===== config.mk =====
export PLATFORM = ihp-sg13g2
export DESIGN_NAME = traffic_sensor_conditioner_flat
export DESIGN_NICKNAME = d
export VERILOG_FILES = /design/src/rtl/traffic_sensor_conditioner_if.sv /design/src/rtl/traffic_sensor_conditioner.sv /design/src/flat_wrapper.sv
export SDC_FILE = /design/constraint.sdc
export NUM_CORES = 1
export LEC_CHECK = 0
export ABC_AREA = 1
export BUFFER_PORTS_ARGS = -buffer_cell sg13g2_buf_2
export CAP_MARGIN = 20
export CORE_MARGIN = 20
export CORE_UTILIZATION = 30
export CTS_CLUSTER_DIAMETER = 30
export DETAILED_ROUTE_END_ITERATION = 8
export PLACE_DENSITY_LB_ADDON = 0.15
export SLEW_MARGIN = 0
export SYNTH_ARGS = -nofsm -noshare
export SYNTH_HDL_FRONTEND = slang
export SYNTH_SLANG_ARGS = --single-unit

===== constraint.sdc =====
create_clock -name clk -period 2.4 [get_ports clk]
set_clock_uncertainty 0.15 [all_clocks]
set_input_delay 0.12 -clock clk [delete_from_list [all_inputs] [get_ports clk]]
set_output_delay 0.12 -clock clk [all_outputs]
set_load 0.005 [all_outputs]

===== src/rtl/traffic_sensor_conditioner_if.sv =====
`default_nettype none
// ============================================================================
// Interface : traffic_sensor_conditioner_if
// Brief     : Raw sensor/button inputs and the conditioned Ta/Tb/P/R/conflict
//             outputs of the intersection front end.
// Revision  : 1.0 - initial release
// ============================================================================
interface traffic_sensor_conditioner_if;
    // Raw, asynchronous, possibly bouncing inputs
    logic car_a_raw;
    logic car_b_raw;
    logic parade_raw;
    logic release_raw;

    // Conditioned, registered outputs
    logic Ta;
    logic Tb;
    logic P;
    logic R;
    logic conflict;

    // Side that supplies the raw inputs and consumes the conditioned outputs
    modport master (
        output car_a_raw,
        output car_b_raw,
        output parade_raw,
        output release_raw,
        input  Ta,
        input  Tb,
        input  P,
        input  R,
        input  conflict
    );

    // The conditioner itself
    modport slave (
        input  car_a_raw,
        input  car_b_raw,
        input  parade_raw,
        input  release_raw,
        output Ta,
        output Tb,
        output P,
        output R,
        output conflict
    );
endinterface
`default_nettype wire


===== src/rtl/traffic_sensor_conditioner.sv =====
`default_nettype none
// ============================================================================
// Module   : traffic_sensor_conditioner
// Brief    : Synchronises and debounces the street A/B car sensors and the
//            parade/release buttons. Car channels produce level outputs with a
//            post-departure hold time; buttons produce single-cycle pulses with
//            conflict detection when both rise together.
// Revision : 1.0 - initial release
// ============================================================================
module traffic_sensor_conditioner #(
    parameter int DEB_CYCLES  = 4,   // stable cycles before a debounced value changes
    parameter int HOLD_CYCLES = 8,   // cycles Ta/Tb stay high after the car leaves
    parameter int CW          = 4    // debounce/hold counter width
) (
    input wire clk,
    input wire rst,                  // asynchronous, active-low
    traffic_sensor_conditioner_if.slave bus
);

    // Channel order used throughout: 0 = car A, 1 = car B, 2 = parade, 3 = release
    localparam int             c_nch      = 4;
    localparam logic [CW-1:0]  c_deb_last = CW'(DEB_CYCLES - 1);
    localparam logic [CW-1:0]  c_hold     = CW'(HOLD_CYCLES);
    localparam logic [CW-1:0]  c_one      = CW'(1);

    logic [c_nch-1:0] w_raw;
    logic [c_nch-1:0] r_sync1;
    logic [c_nch-1:0] r_sync2;
    logic [c_nch-1:0] w_db;        // debounced value per channel
    logic [c_nch-1:0] w_chg;       // debounced value flips on this edge
    logic [c_nch-1:0] w_rise;
    logic [c_nch-1:0] w_fall;
    logic [1:0]       w_hold_act;  // car hold timers still running
    logic [1:0]       r_btn_d;     // debounced buttons, one edge old
    logic             w_p_rise;
    logic             w_r_rise;
    logic             r_ta;
    logic             r_tb;
    logic             r_p;
    logic             r_r;
    logic             r_conflict;

    assign w_raw = {bus.release_raw, bus.parade_raw, bus.car_b_raw, bus.car_a_raw};

    // Two-flop synchroniser for every raw input; only the second stage is used
    always_ff @(posedge clk or negedge rst) begin
        if (!rst) begin
            r_sync1 <= '0;
            r_sync2 <= '0;
        end else begin
            r_sync1 <= w_raw;
            r_sync2 <= r_sync1;
        end
    end

    // Per-channel debouncer: the synchronised value must disagree with the
    // debounced value for DEB_CYCLES consecutive edges before it is accepted.
    for (genvar i = 0; i < c_nch; i++) begin : g_deb
        logic          r_db;
        logic [CW-1:0] r_cnt;

        // Count consecutive disagreements; any agreement restarts the count
        always_ff @(posedge clk or negedge rst) begin
            if (!rst) begin
                r_db  <= 1'b0;
                r_cnt <= '0;
            end else if (r_sync2[i] == r_db) begin
                r_cnt <= '0;
            end else if (r_cnt >= c_deb_last) begin
                r_db  <= r_sync2[i];
                r_cnt <= '0;
            end else begin
                r_cnt <= r_cnt + c_one;
            end
        end

        assign w_db[i]   = r_db;
        assign w_chg[i]  = (r_sync2[i] != r_db) && (r_cnt >= c_deb_last);
        assign w_rise[i] = w_chg[i] & ~r_db;
        assign w_fall[i] = w_chg[i] &  r_db;
    end

    // Post-departure hold timers for the two car channels. The timer is loaded
    // on the same edge the debounced value falls so Ta/Tb never dip to 0.
    for (genvar i = 0; i < 2; i++) begin : g_hold
        logic [CW-1:0] r_hold;

        // Load on departure, clear on arrival, otherwise count down to zero
        always_ff @(posedge clk or negedge rst) begin
            if (!rst) begin
                r_hold <= '0;
            end else if (w_fall[i]) begin
                r_hold <= c_hold;
            end else if (w_rise[i]) begin
                r_hold <= '0;
            end else if (r_hold != '0) begin
                r_hold <= r_hold - c_one;
            end
        end

        assign w_hold_act[i] = (r_hold != '0);
    end

    // Button edges are taken from the debounced value against its one-edge-old
    // copy, so a held button yields exactly one rise.
    assign w_p_rise = w_db[2] & ~r_btn_d[0];
    assign w_r_rise = w_db[3] & ~r_btn_d[1];

    // Registered outputs: traffic levels, mutually exclusive pulses, conflict
    always_ff @(posedge clk or negedge rst) begin
        if (!rst) begin
            r_btn_d    <= '0;
            r_ta       <= 1'b0;
            r_tb       <= 1'b0;
            r_p        <= 1'b0;
            r_r        <= 1'b0;
            r_conflict <= 1'b0;
        end else begin
            r_btn_d    <= w_db[3:2];
            r_ta       <= w_db[0] | w_hold_act[0];
            r_tb       <= w_db[1] | w_hold_act[1];
            r_p        <= w_p_rise & ~w_r_rise;
            r_r        <= w_r_rise & ~w_p_rise;
            r_conflict <= w_p_rise &  w_r_rise;
        end
    end

    assign bus.Ta       = r_ta;
    assign bus.Tb       = r_tb;
    assign bus.P        = r_p;
    assign bus.R        = r_r;
    assign bus.conflict = r_conflict;

endmodule
`default_nettype wire


===== src/flat_wrapper.sv =====
// flat-port wrapper written by rule: the top's interface ports become plain ports
module traffic_sensor_conditioner_flat 
#(
    parameter int DEB_CYCLES  = 4,                                                    
    parameter int HOLD_CYCLES = 8,                                                 
    parameter int CW          = 4                                  
)
  (clk, rst, bus_car_a_raw, bus_car_b_raw, bus_parade_raw, bus_release_raw, bus_Ta, bus_Tb, bus_P, bus_R, bus_conflict);
  traffic_sensor_conditioner_if bus_i ();
  input wire clk;
  input wire rst;
  input wire logic [$bits(bus_i.car_a_raw)-1:0] bus_car_a_raw;
  input wire logic [$bits(bus_i.car_b_raw)-1:0] bus_car_b_raw;
  input wire logic [$bits(bus_i.parade_raw)-1:0] bus_parade_raw;
  input wire logic [$bits(bus_i.release_raw)-1:0] bus_release_raw;
  output wire logic [$bits(bus_i.Ta)-1:0] bus_Ta;
  output wire logic [$bits(bus_i.Tb)-1:0] bus_Tb;
  output wire logic [$bits(bus_i.P)-1:0] bus_P;
  output wire logic [$bits(bus_i.R)-1:0] bus_R;
  output wire logic [$bits(bus_i.conflict)-1:0] bus_conflict;
  assign bus_i.car_a_raw = bus_car_a_raw;
  assign bus_i.car_b_raw = bus_car_b_raw;
  assign bus_i.parade_raw = bus_parade_raw;
  assign bus_i.release_raw = bus_release_raw;
  assign bus_Ta = bus_i.Ta;
  assign bus_Tb = bus_i.Tb;
  assign bus_P = bus_i.P;
  assign bus_R = bus_i.R;
  assign bus_conflict = bus_i.conflict;
  traffic_sensor_conditioner #(.DEB_CYCLES(DEB_CYCLES), .HOLD_CYCLES(HOLD_CYCLES), .CW(CW)) u_core (.clk(clk), .rst(rst), .bus(bus_i));
endmodule

==> results.ini, run 1 <==
[synthesis]
syn_area_sq_mm = 0.00241
synth-seq-cells = 35
yosys_warning_total = 1
synthesis.area_per_instance_sq_um = 20.8
yosys.cell_types.count = 15
synth_fp_nets = 122
synth_seq_area_share = 0.712
syn_inst = 116

[clocking]
cts-resized-gates = 0
ctsHtreeMaxLevel = 3
worst_skew_pair.late_latency_ns = 0.21
cts.sinks = 35
cts_root_buf = buf_4
tritoncts = built
cts-root-to-sink-buffers = 2
postCtsSetupBuffers = 0
numCtsBuffers = 9
worst_setup_hold_path_clk_slew_ns = 0.04

[min_path]
hold_depth = 0
min-delay-path-class = register to register
hp-start = u_core.r_sync1[0]$_DFF_PN0_
capture_endpoint_of_the_worst_hold_path = u_core.r_sync2[0]$_DFF_PN0_

[grt]
pin_count_of_the_biggest_net_entering_global_routing = 9
grt.metal3_usage = 0.0463
globalRoutemetal2Util = 0.0611
first_global_vias = 846
global_route.usage.metal4 = 0
overflow = 0
wire_length_of_the_first_global_routing_pass_um = 4600
number_of_antenna_violations_at_the_first_check_in_global_routing = 0
gr-max-usage-layer = Metal2
groute.usage.overall = 0.0264

[critical_path]
ff2ff_setup_slack_ns = 1.54
crit_path_arrival_time_ns = 0.97
timing.critical_path.fanout_max = 8
setup.worst_path.start_class = input port
rr_endpoint = u_core.bus.Tb$_DFF_PN0_
crit_chain = dlygate4sd3_1 > buf_2 > buf_1 > buf_1
worst_r2r_startpoint = u_core.g_hold[1].r_hold[0]$_DFFE_PN0P_
worst_r2r_path_depth = 3
cp_data_required_time_ns = 2.27
worst-setup-path-type = input port to async pin
type_of_destination_of_the_critical_path = async pin
cp_slowest_cell = dlygate4sd3_1
crit_path_max_incr_delay_ns = 0.34
crit_top_cell = buf_1

[routing]
metal3_length_um = 1210
routed-via-count = 795
drt-initial-drc-count = 30
route.metal4.wl_um = 0
route.layer.metal2.wl_um = 1500
drt_pre_antenna_iters = 4
via_per_inst = 5.30
detail_route.wl_per_cell_um = 18.0
routed_wl_um = 2710
remaining_drc_errors = 0
drt.antenna.violating_nets = 0

[floorplanning]
fp.dieArea_sq_mm = 0.0168
die-height_um = 130
tap-cell-count = 0
chipWidth_um = 130
top_level_ports = 11
design.core.area_sq_mm = 0.00742
start_util = 0.324
core.rowCount = 22

[cells_and_area]
area_delta_synth_final_pct = 15.2
finish.net_count = 153
final.fill_count = 471
mostFrequentLayoutCells = 35 x dfrbpq_1, 19 x inv_1, 18 x nand2_1
final_layout_size_suffix_gt1_frac = 0.140
n_antenna_cell = 0
final_common_cell = dfrbpq_1

[place]
place_hpwl_um = 2040
io_buffer_count = 10
gp_routability_congestion = 0.480
pre_cts_ws_ns = 1.43

[flow_run]
maxCapViolCount = 0

[sta]
slew_at_the_pin_closest_to_its_max_slew_limit_ns = 0.235
slew_headroom = 0.906
fanout_violations = 0
achievable-frequency_mhz = 912
timing.final.crit_share = 0.457
slew_violations = 0
timing.final.hold_violations = 0
min_cycle_time_layout_ns = 1.10
fin_setup_tns_ns = 0
final-setup-viol-count = 0
grt_setup_unrepaired = false
final_critical_path_setup_slack_ns = 1.30

[outcome]
run_status = finished clean

[pwr]
peakVddDrop_mv = 4.61
power_density_mw_per_mm2 = 601
p_leak_nw = 303

[critical path, delay by kind of cell]
family,cells,cell delay [ns]
buffers and inverters,4,0.84
[repair_timing]
| item | CTS | global route |
|---|---|---|
| hold buffers | 5 | 0 |
| endpoints found under the hold margin | 7 | 0 |
| setup endpoints to repair | 0 | 0 |
[through the flow]
| stage | cells | hold WS (ns) | utilization | area (sq um) | total power [mW] |
|---|---|---|---|---|---|
| after floorplan | 116 | 0.00223 | - | 2410 | 1.32 |
| after global placement | 131 | 0.0351 | 0.341 | 2530 | 1.40 |
| after detailed placement | 131 | 0.0369 | 0.341 | 2530 | 1.41 |
| after CTS | 150 | 0.0481 | 0.374 | 2770 | 1.69 |
| after global routing | 150 | 0.0486 | 0.374 | 2770 | 1.77 |
| final | 150 | 0.0457 | 0.374 | 2770 | 1.67 |
[area by class of cell]
class | instances | area, sq um | share of cell area
Clock buffer | 9 | 131 | 0.0471
Timing Repair Buffer | 20 | 209 | 0.0752
Inverter | 14 | 76.2 | 0.0275
Multi-Input combinational cell | 67 | 617 | 0.222
Sequential cell | 35 | 1710 | 0.618
Clock inverter | 5 | 27.2 | 0.00981
[flip-flops by register name, indices dropped and copies added, names as in the netlist]
name,cells
u_core.bus.Tb,1
u_core.r_btn_d,2
u_core.bus.R,1
u_core.g_deb.r_db,4
u_core.r_sync2,4
u_core.g_hold.r_hold,8
u_core.bus.Ta,1
u_core.g_deb.r_cnt,8
u_core.bus.conflict,1
u_core.r_sync1,4
u_core.bus.P,1
[routing by layer]
layer / share of wire / vias up
Metal1: - / 459
Metal2: 0.55 / 336
Metal3: 0.45 / 0
Metal4: 0 / 0
Metal5: 0 / -
[worst max-delay path by stage]
stage | startpoint | endpoint | slack [ns]
detailed placement | rst | u_core.bus.Tb$_DFF_PN0_ | 1.43
global placement | rst | u_core.bus.P$_DFF_PN0_ | 1.45
floorplan | u_core.g_hold[0].r_hold[0]$_DFFE_PN0P_ | u_core.bus.Ta$_DFF_PN0_ | 1.64
global route | rst | u_core.bus.Tb$_DFF_PN0_ | 1.27
finish | rst | u_core.bus.Tb$_DFF_PN0_ | 1.30
CTS | rst | u_core.bus.Tb$_DFF_PN0_ | 1.29
[Yosys cell counts (all sizes together)]
master	instances	area share
inv	14	0.032
nor2b	2	0.0075
xor2	4	0.024
nor3	4	0.015
nand2	18	0.054
nand2b	2	0.0075
nand3	4	0.015
or2	2	0.0075
nor2	15	0.048
mux2	2	0.015
a21oi	6	0.023
xnor2	4	0.024
o21ai	4	0.015
dfrbpq	35	0.71
[report_power, final]
| group | internal, mW | switching [mW] |
|---|---|---|
| sequential | 1.05 | 0.0730 |
| combinational | 0.135 | 0.136 |
| clock | 0.143 | 0.127 |
| total | 1.33 | 0.336 |
[kinds of logic after synthesis]
group                  share of synthesized area
AND/OR/NAND/NOR                            0.155
flip-flops                                 0.712
buffers and inverters                     0.0317
AO/OA/AOI/OAI                             0.0377
XOR/XNOR                                  0.0482
multiplexers                              0.0151
(Power assumes the default switching activity.)
==> run 2: changes to the inputs <==
Clock period 2.4 ns to 0.96 ns, I/O delays scaled along.
==> run 2 against run 1 <==
  * Critical path type is now register to register
  * Wire length grew 3.0%
  * Via count fell by 0.13%
  * Power rose to 2.5 times the previous value
  * Largest power group unchanged
  * Count of clock-buffer cells in the layout unchanged
  * Setup slack got worse by 1.2 ns
==> results.ini, run 2 (synthesized netlist as in run 1, its figures left out) <==
[floorplanning]
tap-cell-count = 0
chipWidth_um = 130
design.core.area_sq_mm = 0.00742
core.rowCount = 22
start_util = 0.324
die-height_um = 130
top_level_ports = 11
fp.dieArea_sq_mm = 0.0168

[sta]
slew_at_the_pin_closest_to_its_max_slew_limit_ns = 0.191
timing.final.hold_violations = 0
fanout_violations = 0
achievable-frequency_mhz = 1200
min_cycle_time_layout_ns = 0.835
hold_ws_ns = 0.0121
timing.final.crit_share = 0.870
fin_setup_tns_ns = 0
slew_headroom = 0.924
final-setup-viol-count = 0
final_critical_path_setup_slack_ns = 0.125
grt_setup_unrepaired = false
slew_violations = 0

[grt]
wire_length_of_the_first_global_routing_pass_um = 4570
pin_count_of_the_biggest_net_entering_global_routing = 9
first_global_vias = 780
overflow = 0
number_of_antenna_violations_at_the_first_check_in_global_routing = 0
groute.usage.overall = 0.0272

[place]
gp_routability_congestion = 0.474
pre_cts_ws_ns = 0.134
place_inst = 133
dpl-instance-area_sq_mm = 0.00255
io_buffer_count = 10
place_hpwl_um = 2020

[clocking]
post_cts_hold_buffer_count = 4
cts.sinks = 35
postCtsSetupBuffers = 0
numCtsBuffers = 9
cts-resized-gates = 0
cts_root_buf = buf_4
ctsHtreeMaxLevel = 3
worst_setup_hold_path_clk_slew_ns = 0.04
tritoncts = built
worst_skew_pair.late_latency_ns = 0.22
cts-root-to-sink-buffers = 2

[critical_path]
setup.worst_path.start = u_core.g_hold[0].r_hold[0]$_DFFE_PN0P_
worst_r2r_path_depth = 3
rr_endpoint = u_core.bus.Ta$_DFF_PN0_
worst_r2r_startpoint = u_core.g_hold[0].r_hold[0]$_DFFE_PN0P_
cp_slowest_cell = dfrbpq_1
worst-path-buf-inv = 0
cp_data_required_time_ns = 0.92
family_with_the_most_delay_on_the_worst_path = simple AND/OR/NAND/NOR gates
timing.critical_path.fanout_max = 4
crit_path_max_incr_delay_ns = 0.20
crit_chain = nor2_2 > nand3_1 > or2_1
setup.worst_path.start_class = register
type_of_destination_of_the_critical_path = register
ff2ff_setup_slack_ns = 0.12
crit_path_arrival_time_ns = 0.79
worst-setup-path-type = register to register

[outcome]
run_status = finished clean

[routing]
detail_route.wl_per_cell_um = 18.5
drt.antenna.violating_nets = 0
routed-via-count = 794
drt-initial-drc-count = 22
remaining_drc_errors = 0
routed_wl_um = 2790
drt_pre_antenna_iters = 4
via_per_inst = 5.26

[pwr]
peakVddDrop_mv = 6.20
p_leak_nw = 305
total_power_mw = 4.18
power_density_mw_per_mm2 = 1510

[cells_and_area]
instances_no_fill = 151
mostFrequentLayoutCells = 35 x dfrbpq_1, 19 x inv_1, 18 x nand2_1
layout.cell_area.non_filler_sq_mm = 0.00277
finish.net_count = 154
final_common_cell = dfrbpq_1
finalCoreUtilization = 0.374
area_delta_synth_final_pct = 15.2
largestRegisters = u_core.g_deb.r_cnt (8), u_core.g_hold.r_hold (8)
final_layout_size_suffix_gt1_frac = 0.146
n_antenna_cell = 0

[flow_run]
maxCapViolCount = 0

[min_path]
min-delay-path-class = input port to async pin

## run 2: per-layer routing
metal   wire, um  vias up  GRT usage
Metal1         -      462          -
Metal2      1600      326     0.0703
Metal3      1180        6     0.0419
Metal4        14        0          0
Metal5         0        -          0
## run 2: worst max-delay path by stage
stage / to / slack (ns) / cells after the start
2_1_floorplan: u_core.bus.Ta$_DFF_PN0_ / 0.20 / 3
6_report: u_core.bus.Ta$_DFF_PN0_ / 0.12 / 3
4_1_cts: u_core.bus.Ta$_DFF_PN0_ / 0.12 / 3
3_3_place_gp: u_core.bus.Ta$_DFF_PN0_ / 0.13 / 3
3_5_place_dp: u_core.bus.Ta$_DFF_PN0_ / 0.13 / 3
5_1_grt: u_core.g_hold[0].r_hold[3]$_DFFE_PN0P_ / 0.05 / 5
## run 2: layout make-up
type	count	area, sq um
clock buffer	9	131
multi-input combinational	67	617
clock inverter	5	27.2
fill	458	4650
inverter	14	76.2
timing repair buffer	21	209
sequential	35	1710
## run 2: power breakdown
group	internal [mW]	switching [mW]
registers	2.63	0.178
logic	0.338	0.344
clock network	0.358	0.334
